`config.mk`:
```
export PLATFORM = ihp-sg13g2
export DESIGN_NAME = dcnn_s1_ingress
export DESIGN_NICKNAME = d
export VERILOG_FILES = /design/src/rtl/dcnn_pkg.sv /design/src/rtl/dcnn_lane_fifo.sv /design/src/rtl/dcnn_s1_ingress.sv
export SDC_FILE = /design/constraint.sdc
export NUM_CORES = 1
export LEC_CHECK = 0
export BUFFER_PORTS_ARGS = -buffer_cell sg13g2_buf_2
export CAP_MARGIN = 20
export CORE_MARGIN = 20
export CORE_UTILIZATION = 55
export CTS_CLUSTER_DIAMETER = 150
export CTS_CLUSTER_SIZE = 8
export DETAILED_ROUTE_END_ITERATION = 12
export PLACE_DENSITY = 0.87
export RECOVER_POWER = 25
export SLEW_MARGIN = 20
export SYNTH_ARGS = -nofsm -noshare
export SYNTH_HDL_FRONTEND = slang
export SYNTH_SLANG_ARGS = --single-unit
```
`constraint.sdc`:
```
create_clock -name clk -period 4.25 [get_ports clk]
set_clock_uncertainty 0.05 [all_clocks]
set_input_delay 0.85 -clock clk [delete_from_list [all_inputs] [get_ports clk]]
set_output_delay 0.85 -clock clk [all_outputs]
set_load 0.01 [all_outputs]
```
`src/rtl/dcnn_pkg.sv`:
```
// rtl/dcnn_pkg.sv - shared types and helpers for the dcnn stage-1 ingress
package dcnn_pkg;

  typedef enum logic [1:0] {IDLE, CFG, KLOAD, RUN} s1_ingress_state_t;

  function automatic int fifo_ptr_w(input int depth);
    return (depth > 1) ? $clog2(depth) : 1;
  endfunction

endpackage

```
`src/rtl/dcnn_lane_fifo.sv`:
```
// rtl/dcnn_lane_fifo.sv - per-lane FIFO with occupancy count and synchronous flush
module dcnn_lane_fifo
  import dcnn_pkg::*;
#(
  parameter int DW = 32,
  parameter int FIFO_DEPTH = 4,
  localparam int PW = fifo_ptr_w(FIFO_DEPTH)
) (
  input  logic          clk,
  input  logic          arst,
  input  logic          flush,
  input  logic          push,
  input  logic [DW-1:0] push_data,
  input  logic          pop,
  output logic [DW-1:0] pop_data,
  output logic [PW:0]   count,
  output logic          empty
);

  logic [DW-1:0] mem [FIFO_DEPTH];
  logic [PW-1:0] wr_ptr, rd_ptr;
  logic          full, wr_en, rd_en;

  assign full     = (count == (PW+1)'(FIFO_DEPTH));
  assign empty    = (count == '0);
  assign rd_en    = pop & ~empty;
  // A full FIFO may still take a push in the same cycle it is popped.
  assign wr_en    = push & (~full | rd_en);
  assign pop_data = mem[rd_ptr];

  always_ff @(posedge clk or posedge arst) begin
    if (arst) begin
      wr_ptr <= '0;
      rd_ptr <= '0;
      count  <= '0;
    end else if (flush) begin
      wr_ptr <= '0;
      rd_ptr <= '0;
      count  <= '0;
    end else begin
      if (wr_en) wr_ptr <= wr_ptr + PW'(1);
      if (rd_en) rd_ptr <= rd_ptr + PW'(1);
      count <= count + {{PW{1'b0}}, wr_en} - {{PW{1'b0}}, rd_en};
    end
  end

  always_ff @(posedge clk) begin
    if (wr_en && !flush) mem[wr_ptr] <= push_data;
  end

endmodule

```
`src/rtl/dcnn_s1_ingress.sv`:
```
// rtl/dcnn_s1_ingress.sv - stage-1 lane-aligned ingress and phase sequencer (DCNN_S1_INGRESS_PERF_EN adds stall counters)
module dcnn_s1_ingress
  import dcnn_pkg::*;
#(
  parameter int DW = 32,
  parameter int LANES = 2,
  parameter int FIFO_DEPTH = 4,
  parameter int K_BITS = 4,
  parameter int M_BITS = 10
) (
  input  logic                clk,
  input  logic                arst,
  input  logic                start,
  input  logic                abort,
  input  logic [K_BITS-1:0]   k_size,
  input  logic [M_BITS-1:0]   m_size,
  input  logic [M_BITS-1:0]   n_rows,
  input  logic [LANES-1:0]    img_vld,
  input  logic [LANES*DW-1:0] img_data,
  output logic [LANES-1:0]    img_rdy,
  output logic                chain_cfg,
  input  logic                chain_cfg_done,
  output logic                kernel_load,
  output logic [LANES-1:0]    chain_vld,
  output logic [LANES*DW-1:0] chain_data,
  input  logic                chain_stall,
  output logic                row_done,
  output logic                frame_done,
  output logic                busy
`ifdef DCNN_S1_INGRESS_PERF_EN
  ,
  output logic [31:0]         stall_cycles,
  output logic [LANES-1:0]    lane_starve
`endif
);

  localparam int CW = fifo_ptr_w(FIFO_DEPTH);
  localparam int KW = 2 * K_BITS;

  s1_ingress_state_t   state;
  logic [K_BITS-1:0]   k_cap;
  logic [M_BITS-1:0]   m_cap, n_cap, col, row;
  logic [KW-1:0]       kcnt, k_sq;
  logic [LANES-1:0]    lane_empty;
  logic [CW:0]         lane_count [LANES];
  logic [LANES*DW-1:0] pop_bus;
  logic                all_ready, run_ok, go, pop;

  for (genvar i = 0; i < LANES; i++) begin : g_lane
    dcnn_lane_fifo #(.DW(DW), .FIFO_DEPTH(FIFO_DEPTH)) u_fifo (
      .clk       (clk),
      .arst      (arst),
      .flush     (abort),
      .push      (img_vld[i] & img_rdy[i]),
      .push_data (img_data[i*DW +: DW]),
      .pop       (pop),
      .pop_data  (pop_bus[i*DW +: DW]),
      .count     (lane_count[i]),
      .empty     (lane_empty[i])
    );
    assign img_rdy[i] = (lane_count[i] < (CW+1)'(FIFO_DEPTH));
  end

  assign k_sq      = KW'(k_cap) * KW'(k_cap);
  assign all_ready = &(~lane_empty);
  assign run_ok    = (m_cap != '0) && (n_cap != '0);
  // A degenerate frame must not consume beats on its way back to IDLE.
  assign go        = !chain_stall && all_ready && ((state == KLOAD) || (state == RUN && run_ok));
  assign pop       = go & ~abort;
  assign busy      = (state != IDLE);

  always_ff @(posedge clk or posedge arst) begin
    if (arst) begin
      state       <= IDLE;
      k_cap       <= '0;
      m_cap       <= '0;
      n_cap       <= '0;
      kcnt        <= '0;
      col         <= '0;
      row         <= '0;
      chain_cfg   <= 1'b0;
      kernel_load <= 1'b0;
      chain_vld   <= '0;
      chain_data  <= '0;
      row_done    <= 1'b0;
      frame_done  <= 1'b0;
    end else begin
      chain_vld   <= {LANES{pop}};
      kernel_load <= pop && (state == KLOAD);
      if (pop) chain_data <= pop_bus;
      row_done    <= 1'b0;
      frame_done  <= 1'b0;
      if (abort) begin
        state     <= IDLE;
        kcnt      <= '0;
        col       <= '0;
        row       <= '0;
        chain_cfg <= 1'b0;
      end else begin
        case (state)
          IDLE: if (start) begin
            k_cap     <= k_size;
            m_cap     <= m_size;
            n_cap     <= n_rows;
            chain_cfg <= 1'b1;
            state     <= CFG;
          end
          CFG: if (chain_cfg_done) begin
            chain_cfg <= 1'b0;
            state     <= (k_cap == '0) ? RUN : KLOAD;
          end
          KLOAD: if (pop) begin
            if (kcnt == k_sq - KW'(1)) begin
              kcnt  <= '0;
              state <= RUN;
            end else begin
              kcnt <= kcnt + KW'(1);
            end
          end
          RUN: if (!run_ok) begin
            state      <= IDLE;
            frame_done <= 1'b1;
          end else if (pop) begin
            if (col == m_cap - M_BITS'(1)) begin
              col      <= '0;
              row_done <= 1'b1;
              if (row == n_cap - M_BITS'(1)) begin
                row        <= '0;
                state      <= IDLE;
                frame_done <= 1'b1;
              end else begin
                row <= row + M_BITS'(1);
              end
            end else begin
              col <= col + M_BITS'(1);
            end
          end
          default: state <= IDLE;
        endcase
      end
    end
  end

`ifdef DCNN_S1_INGRESS_PERF_EN
  always_ff @(posedge clk or posedge arst) begin
    if (arst) begin
      stall_cycles <= '0;
      lane_starve  <= '0;
    end else begin
      lane_starve <= lane_empty;
      if (state == IDLE && start && !abort)
        stall_cycles <= '0;
      else if ((state == KLOAD || state == RUN) && !go && (chain_stall || !all_ready)
               && stall_cycles != '1)
        stall_cycles <= stall_cycles + 32'd1;
    end
  end
`endif

endmodule

```
==> flow_metrics.tcl, run 1 <==
set metrics [dict create \
    dr.pass1.iters 4 \
    outcome "complete, no violations" \
    ctsHoldBuffers 0 \
    cp_num_buf_inv 3 \
    drt_iter0_markers 603 \
    gp_congestion 0.519 \
    clk-insertion-delay-late_ns 0.34 \
    layout_min_cycle_time_ns 2.51 \
    numCtsBuffers 59 \
    detail-route-antenna-nets 0 \
    totalPowerFinal_mw 11.8 \
    grt_use_total 0.0895 \
    relSlewSlack 0.641 \
    peakVddDrop_uv 3450 \
    rsz0062_at_grt "false" \
    synth-seq-cells 393 \
    grt_max_degree 9 \
    worst_slew_pin_slew_ns 0.899 \
    fin_setup_tns_ns 0 \
    syn_to_final_growth_pct 17.4 \
    finalHoldViolations 0 \
    cap_violations 0 \
    slowest_delay_ns 0.55 \
    num_vias 11100 \
    yosysSeqAreaShare 0.584 \
    antenna_found_initial 0 \
    start_util 0.557 \
    routed_wl_um 56400 \
    cp_max_fo 8 \
    drive_gt1_frac 0.0989 \
    syn_area_per_cell_um2 25.3 \
    num-nets-final 1889 \
    fillerInstances 2571 \
    final_common_cell "dfrbpq_1" \
    synth_area_leaders "dfrbpq_1 58%, mux2_1 19%, mux4_1 7.4%" \
    hp-class "reg -> reg" \
    syn_inst 1304 \
    wl_per_cell_um 31.4 \
    setup_viol 0 \
    cts_repair_resize_count 0 \
    clock_path_buffers 3 \
    cts.sink_count 393 \
    num_rows 64 \
    fanout_violations 0 \
    p_leak_nw 1570 \
    cts_tree "done" \
    port_buffers 168 \
    final_cell_mix "393 x dfrbpq_1, 350 x mux2_1, 256 x tiehi" \
    n_tap_cell 0 \
    grt_pass1_vias 11900 \
    max_freq_mhz 399 \
    r2r_slack_ns 2.03 \
    vias_per_cell 6.17 \
    crit_slowest_cell "nor3_1" \
    yosysWarnings 1 \
    path_common_cell "buf_1" \
    timing.final.crit_share 0.590 \
    cts-root-buf "buf_8" \
    diodes 0 \
    start_kind "input pin" \
    clk_pin_slew_ns 0.03 \
    power_density_nw_per_um2 306 \
    crit_family "simple AND/OR/NAND/NOR gates" \
    dp_hpwl_um 42500 \
    die_h_um 285 \
    core-area_um2 59100 \
    synth_cell_types 41 \
    grt_first_pass_wirelength_um 86400 \
    path_class "in -> reg" \
    htree_levels 3 \
    drc 0 \
    fp.dieW_um 285 \
    crit_chain "buf_1, nor2b_1, nand2_1, nor3_1, buf_2, buf_1, mux2_1" \
    postCtsSetupBuffers 0 \
    cp-end-kind "register" \
    cp.arrival_ns 2.67 \
    drv_slew 0 \
    io_pins 169 \
    synth_top_area_share 0.584 \
    synth_top_area_cell "dfrbpq_1" \
    dieArea_um2 81100 \
    grt_overflow 0 \
    syn_area_um2 33000 \
    worstPathRequired_ns 4.41 \
]
-- worst paths after layout --
check                                                 from                                     end  depth (start not counted)
max in group asynchronous                             arst                      col[2]$_DFFE_PP0P_                          6
worst max-delay path                            img_vld[1]    g_lane[1].u_fifo.mem[0][2]$_DFFE_PP_                          7
worst min register to register  chain_data[50]$_DFFE_PP0P_              chain_data[50]$_DFFE_PP0P_                          1
worst max register to register        n_cap[6]$_DFFE_PP0P_              chain_data[32]$_DFFE_PP0P_                          7
min in group asynchronous                             arst  g_lane[1].u_fifo.rd_ptr[0]$_DFFE_PP0P_                          2
worst min-delay path            chain_data[50]$_DFFE_PP0P_              chain_data[50]$_DFFE_PP0P_                          1
-- cell type report --
| type | instances | area [um^2] | share of cell area |
|---|---|---|---|
| clock inverters | 1 | 5.44 | 0.000141 |
| flip-flops and latches | 393 | 19300 | 0.498 |
| tie cells | 256 | 1860 | 0.0480 |
| multi-input cells | 778 | 12400 | 0.321 |
| repair buffers | 275 | 2180 | 0.0563 |
| clock buffers | 66 | 2800 | 0.0723 |
| inverters | 30 | 171 | 0.00441 |
-- power by group --
group	total, mW	switching (mW)	internal (mW)
clock network	3.16	1.07	2.09
registers	7.08	0.482	6.60
logic	1.57	0.610	0.963
total	11.8	2.17	9.65
-- routing by layer --
layer | vias up | wire (um) | global-route usage
Metal2 | 5140 | 31400 | 0.230
Metal4 | 2 | 880 | 0
Metal5 | - | 10 | 0
Metal3 | 165 | 24200 | 0.138
Metal1 | 5791 | - | -
-- cells by family (layout without fill, tap and decap cells) --
family                 after synthesis  in the layout  synth area share
multiplexers                       415            415             0.267
flip-flops                         393            393             0.584
AND/OR/NAND/NOR                    241            241            0.0673
buffers and inverters              132            372            0.0383
AO/OA/AOI/OAI                       77             77            0.0228
XOR/XNOR                            45             45            0.0198
other                                1            256          0.000220
-- cell usage after synthesis --
cell      instances
dfrbpq_1        393
mux2_1          350
buf_1            66
mux4_1           64
nor2_1           56
nand2_1          42
a21oi_1          31
nand3_1          31
xnor2_1          31
o21ai_1          29
inv_1            28
nor2b_1          23
nand4_1          20
buf_2            18
nor3_1           14
xor2_1           14
a22oi_1          10
or2_1            10
buf_4             7
buf_8             7
and3_1            6
and4_1            6
nand3b_1          6
a221oi_1          5
and2_1            5
nor4_1            5
buf_16            4
nand2b_1          4
nor4_2            3
a21o_1            2
nor2b_2           2
nor3_2            2
or3_1             2
and4_2            1
inv_2             1
inv_4             1
mux2_2            1
nand2_2           1
or3_2             1
or4_1             1
tiehi             1
-- registers in the layout, indices dropped and copies added (netlist names) --
name and cells:
g_lane.u_fifo.wr_ptr 4, kernel_load 1, chain_cfg 1, g_lane.u_fifo.count 6, state 2, row_done 1
g_lane.u_fifo.rd_ptr 4, col 10, g_lane.u_fifo.mem 256, n_cap 10, k_cap 4, kcnt 8
chain_vld 1, chain_data 64, row 10, frame_done 1, m_cap 10
-- metrics by stage --
stage	setup WS [ns]	cells	utilization	instance area (um^2)	hold WS, ns
detailed placement	1.42	1732	0.609	36000	0.259
finish	1.74	1799	0.654	38700	0.262
CTS	1.75	1799	0.657	38800	0.268
global placement	1.56	1732	0.609	36000	0.258
global route	1.60	1799	0.654	38700	0.271
floorplan	0.803	1559	-	34800	0.249
(Power assumes the default switching activity.)
==> run 2, diff against run 1 <==
clock period = 2.61 ns   (was 4.25 ns; I/O delays follow)
==> run 2 against run 1 <==
Utilization rose by 0.50 points. Wire length grew 1.7%. Combinational power up 69%. Via count up 2.1%. Cell count grew 1.1%. Sequential power is 64% higher. Die area stayed put. Critical path depth up 1. Non-clock buffer count increased by 20. First-iteration DRC count up 8.6%. Design area increased by 0.76%. Power increased by 64%. Largest power group unchanged. Highest routed layer is now Metal4.
==> flow_metrics.tcl, run 2 (synthesized netlist as in run 1, its figures left out) <==
set metrics [dict create \
    outcome "complete, no violations" \
    dp_slack_ns 0.460 \
    grt_first_pass_wirelength_um 88700 \
    dr.pass1.iters 5 \
    cts_repair_resize_count 0 \
    drt_iter0_markers 655 \
    vias_per_cell 6.23 \
    detail-route-antenna-nets 0 \
    n_tap_cell 0 \
    final_cell_mix "393 x dfrbpq_1, 350 x mux2_1, 256 x tiehi" \
    core-area_um2 59100 \
    cts_tree "done" \
    dr_wl_metal3_um 24300 \
    port_buffers 168 \
    hp-class "reg -> reg" \
    antenna_found_initial 0 \
    wl_metal4_um 1440 \
    final_common_cell "dfrbpq_1" \
    num_vias 11300 \
    fin_setup_tns_ns 0 \
    worstPathRequired_ns 2.77 \
    grt_pass1_vias 12300 \
    largest-register "g_lane.u_fifo.mem" \
    largest_reg_flops 256 \
    clk_pin_slew_ns 0.03 \
    dp_hpwl_um 43300 \
    finalHoldViolations 0 \
    postCtsSetupBuffers 0 \
    routed_wl_um 57400 \
    gp_congestion 0.523 \
    peakVddDrop_uv 10300 \
    drc 0 \
    cp_max_fo 7 \
    fanout_violations 0 \
    r2r_slack_ns 0.57 \
    grt_use_total 0.0920 \
    drive_gt1_frac 0.134 \
    cp-end-kind "register" \
    p_leak_nw 1560 \
    wl_per_cell_um 31.6 \
    ff_latch_area_um2 19300 \
    die_h_um 285 \
    setup_ws_ns 0.567 \
    num_rows 64 \
    fp.dieW_um 285 \
    drv_slew 0 \
    relSlewSlack 0.747 \
    layout_min_cycle_time_ns 2.04 \
    cap_violations 0 \
    num-nets-final 1909 \
    fin_util 0.659 \
    io_pins 169 \
    start_util 0.557 \
    clock_path_buffers 3 \
    rsz0062_at_grt "false" \
    cts.sink_count 393 \
    htree_levels 3 \
    dieArea_um2 81100 \
    cts-root-buf "buf_8" \
    top_regs "g_lane.u_fifo.mem: 256 flops, chain_data: 64 flops" \
    path_class "reg -> reg" \
    worst_slew_pin_slew_ns 0.634 \
    power_density_nw_per_um2 497 \
    syn_to_final_growth_pct 18.3 \
    clk-insertion-delay-late_ns 0.34 \
    setup_viol 0 \
    top_layer_used "Metal4" \
    start_kind "register" \
    wl_metal2_um 31600 \
    max_freq_mhz 489 \
    ctsHoldBuffers 0 \
    grt_overflow 0 \
    multi_input_area_um2 12400 \
    diodes 0 \
    fillerInstances 2515 \
    numCtsBuffers 59 \
    timing.final.crit_share 0.783 \
    cp.arrival_ns 2.20 \
    grt_max_degree 9 \
]
-- run 2: changes by cell type in the layout (fill, tap and decap cells not counted) --
cell / delta
buf_1: -44
nor4_2: +1
nor4_1: -1
buf_2: +60
buf_4: +4
-- run 2: power breakdown --
part | total (mW) | internal [mW] | switching [mW]
combinational | 2.66 | 1.63 | 1.02
sequential | 11.6 | 10.8 | 0.810
clock | 5.14 | 3.40 | 1.74
-- run 2: cell type report --
class | count | area share
Timing Repair Buffer | 295 | 0.0631
Inverter | 30 | 0.00438
Sequential cell | 393 | 0.494
Tie cell | 256 | 0.0477
Clock inverter | 1 | 0.000140
Clock buffer | 66 | 0.0718
Multi-Input combinational cell | 778 | 0.319
-- run 2: worst paths after layout --
kind,depth (start not counted),start,to
worst max-delay path,8,m_cap[0]$_DFFE_PP0P_,row[5]$_DFFE_PP0P_
worst min-delay path,1,chain_data[31]$_DFFE_PP0P_,chain_data[31]$_DFFE_PP0P_
worst max register to register,8,m_cap[0]$_DFFE_PP0P_,row[5]$_DFFE_PP0P_
worst min register to register,1,chain_data[31]$_DFFE_PP0P_,chain_data[31]$_DFFE_PP0P_
max in group asynchronous,5,arst,kcnt[1]$_DFFE_PP0P_
min in group asynchronous,3,arst,chain_data[23]$_DFFE_PP0P_
-- run 2: metrics by stage --
step           area, um^2  hold slack [ns]  power (mW)  instances
2_1_floorplan       34800            0.249        13.4       1559
3_3_place_gp        36200            0.258        14.1       1752
3_5_place_dp        36200            0.259        14.3       1752
4_1_cts             39000            0.268        19.4       1819
5_1_grt             39000            0.271        20.0       1819
6_report            39000            0.264        19.4       1819
-- run 2: worst max-delay path, stage by stage, from the launching register on --
cell and delay, ns:
dfrbpq_1 0.23, nor4_2 0.22, buf_1 0.20, nand2_1 0.10, mux2_1 0.14, a22oi_1 0.25, nand4_1 0.45, a21oi_1 0.18
o21ai_1 0.09
-- run 2: layer usage --
layer | global-route usage | up-vias
Metal1 | - | 5837
Metal2 | 0.234 | 5280
Metal3 | 0.142 | 217
Metal4 | 0.00187 | 0
Metal5 | 0 | -
==> run 3, diff against run 2 <==
CORE_UTILIZATION = 53   (was 55)
PLACE_DENSITY = 0.88   (was 0.87)
clock period = 1.8 ns   (was 2.61 ns; I/O delays follow)
==> run 3 against run 2 <==
Hold slack worse by 0.093 ns. Global-route usage down 0.29 points. Cell count up 2.6%. Clock power up 45%. Sequential share of layout area shrank 0.60 points. Largest cell class unchanged. Die area increased by 3.2%. Combinational power is 49% higher. Largest power group unchanged. Wire length up 1.8%. Non-clock buffer count increased by 47. Critical path depth is 2 higher.
==> flow_metrics.tcl, run 3 (synthesized netlist as in run 1, its figures left out) <==
set metrics [dict create \
    fin_util 0.645 \
    gp_congestion 0.518 \
    grt-busiest-layer "Metal2" \
    top_regs "g_lane.u_fifo.mem: 256 flops, chain_data: 64 flops" \
    io_pins 169 \
    numCtsBuffers 59 \
    dr.pass1.iters 4 \
    dp_hpwl_um 44300 \
    final_common_cell "dfrbpq_1" \
    drc 0 \
    r2r_start "m_cap[0]$_DFFE_PP0P_" \
    timing.final.crit_share 0.960 \
    num_vias 11400 \
    start_util 0.538 \
    wl_per_cell_um 31.3 \
    num-nets-final 1956 \
    syn_to_final_growth_pct 19.7 \
    relSlewSlack 0.861 \
    finalHoldViolations 0 \
    cp_max_fo 5 \
    die_h_um 289 \
    core-area_um2 61200 \
    grt_overflow 0 \
    setup_viol 0 \
    dieArea_um2 83700 \
    fp.dieW_um 289 \
    hp-start "m_size[2]" \
    startpoint "m_cap[0]$_DFFE_PP0P_" \
    outcome "complete, no violations" \
    n_tap_cell 0 \
    grt_pass1_vias 12400 \
    r2r_slack_ns 0.07 \
    path_class "reg -> reg" \
    diodes 0 \
    largest_reg_flops 256 \
    grt_max_degree 9 \
    cp.arrival_ns 1.88 \
    drv_slew 0 \
    port_buffers 168 \
    ff_latch_area_um2 19300 \
    clock_path_buffers 3 \
    vias_per_cell 6.12 \
    fillerInstances 2671 \
    max_freq_mhz 579 \
    hold_ws_ns 0.171 \
    clk_pin_slew_ns 0.03 \
    cts.sink_count 393 \
    antenna_found_initial 0 \
    fanout_violations 0 \
    grt_use_metal3 0.134 \
    power_density_nw_per_um2 714 \
    cts_tree "done" \
    layout_min_cycle_time_ns 1.73 \
    htree_levels 3 \
    drive_gt1_frac 0.147 \
    grt_use_total 0.0891 \
    detail-route-antenna-nets 0 \
    largest-register "g_lane.u_fifo.mem" \
    num_rows 65 \
    routed_wl_um 58500 \
    final_cell_mix "393 x dfrbpq_1, 350 x mux2_1, 256 x tiehi" \
    grt_util_metal2 0.233 \
    clk-insertion-delay-late_ns 0.34 \
    hp-class "in -> reg" \
    peakVddDrop_uv 16700 \
    worstPathRequired_ns 1.96 \
    grt_first_pass_wirelength_um 89700 \
    worst_slew_pin_slew_ns 0.349 \
    p_leak_nw 1670 \
    cp-end-kind "register" \
    drt_iter0_markers 597 \
    cap_violations 0 \
    multi_input_area_um2 12400 \
    metal4_usage 0 \
    cts-root-buf "buf_8" \
    start_kind "register" \
]
## run 3: layout make-up
type,count,area share
sequential,393,0.488
multi-input combinational,778,0.315
inverter,30,0.00432
timing repair buffer,342,0.0744
clock buffer,66,0.0709
tie,256,0.0471
clock inverter,1,0.000138
## run 3: timing repair
action / CTS / global route
resized for setup: 0 / 3
hold endpoints to repair: 0 / 0
setup buffers: 2 / 5
setup endpoints to repair: 1 / 38
hold buffers: 0 / 0
pin swaps: 1 / 4
## run 3: worst max-delay path: stages, from the launching register on
cell and delay (ns):
dfrbpq_1 0.18, nor4_2 0.13, buf_2 0.13, buf_1 0.12
nand2_1 0.08, mux2_1 0.14, a22oi_1 0.19, and4_2 0.26
buf_1 0.14, nand4_1 0.13, o21ai_1 0.05
## run 3: through the flow
step	cells	setup WS, ns	power [mW]	instance area, um^2	setup TNS (ns)
final	1866	0.0716	28.2	39500	0
after global placement	1792	0.0442	20.5	36600	0
after global routing	1866	-0.00943	29.1	39500	-0.00943
after detailed placement	1792	-0.00466	20.8	36600	-0.00466
after CTS	1861	0.0309	28.3	39400	0
after floorplan	1559	0.194	19.4	34800	0
## run 3: layer usage
metal / share of wire / up-vias / wire [um]
Metal2: 0.58 / 5330 / 33700
Metal3: 0.41 / 140 / 24200
Metal1: - / 5944 / -
Metal5: 0.00038 / - / 22
Metal4: 0.0095 / 6 / 554
## run 3: path summary, 6_finish.rpt
path                                               to  cells past startpoint
hold reg to reg            chain_data[50]$_DFFE_PP0P_                      1
hold / removal                   m_cap[2]$_DFFE_PP0P_                      2
min in group asynchronous          col[9]$_DFFE_PP0P_                      3
setup reg to reg                   row[0]$_DFFE_PP0P_                     10
setup / recovery                   row[0]$_DFFE_PP0P_                     10
max in group asynchronous  chain_data[27]$_DFFE_PP0P_                      4
## run 3: power breakdown
group          total, mW  internal [mW]  switching (mW)
sequential          16.7           15.6            1.14
clock               7.46           4.93            2.53
combinational       3.97           2.44            1.53
total               28.2           23.0            5.19
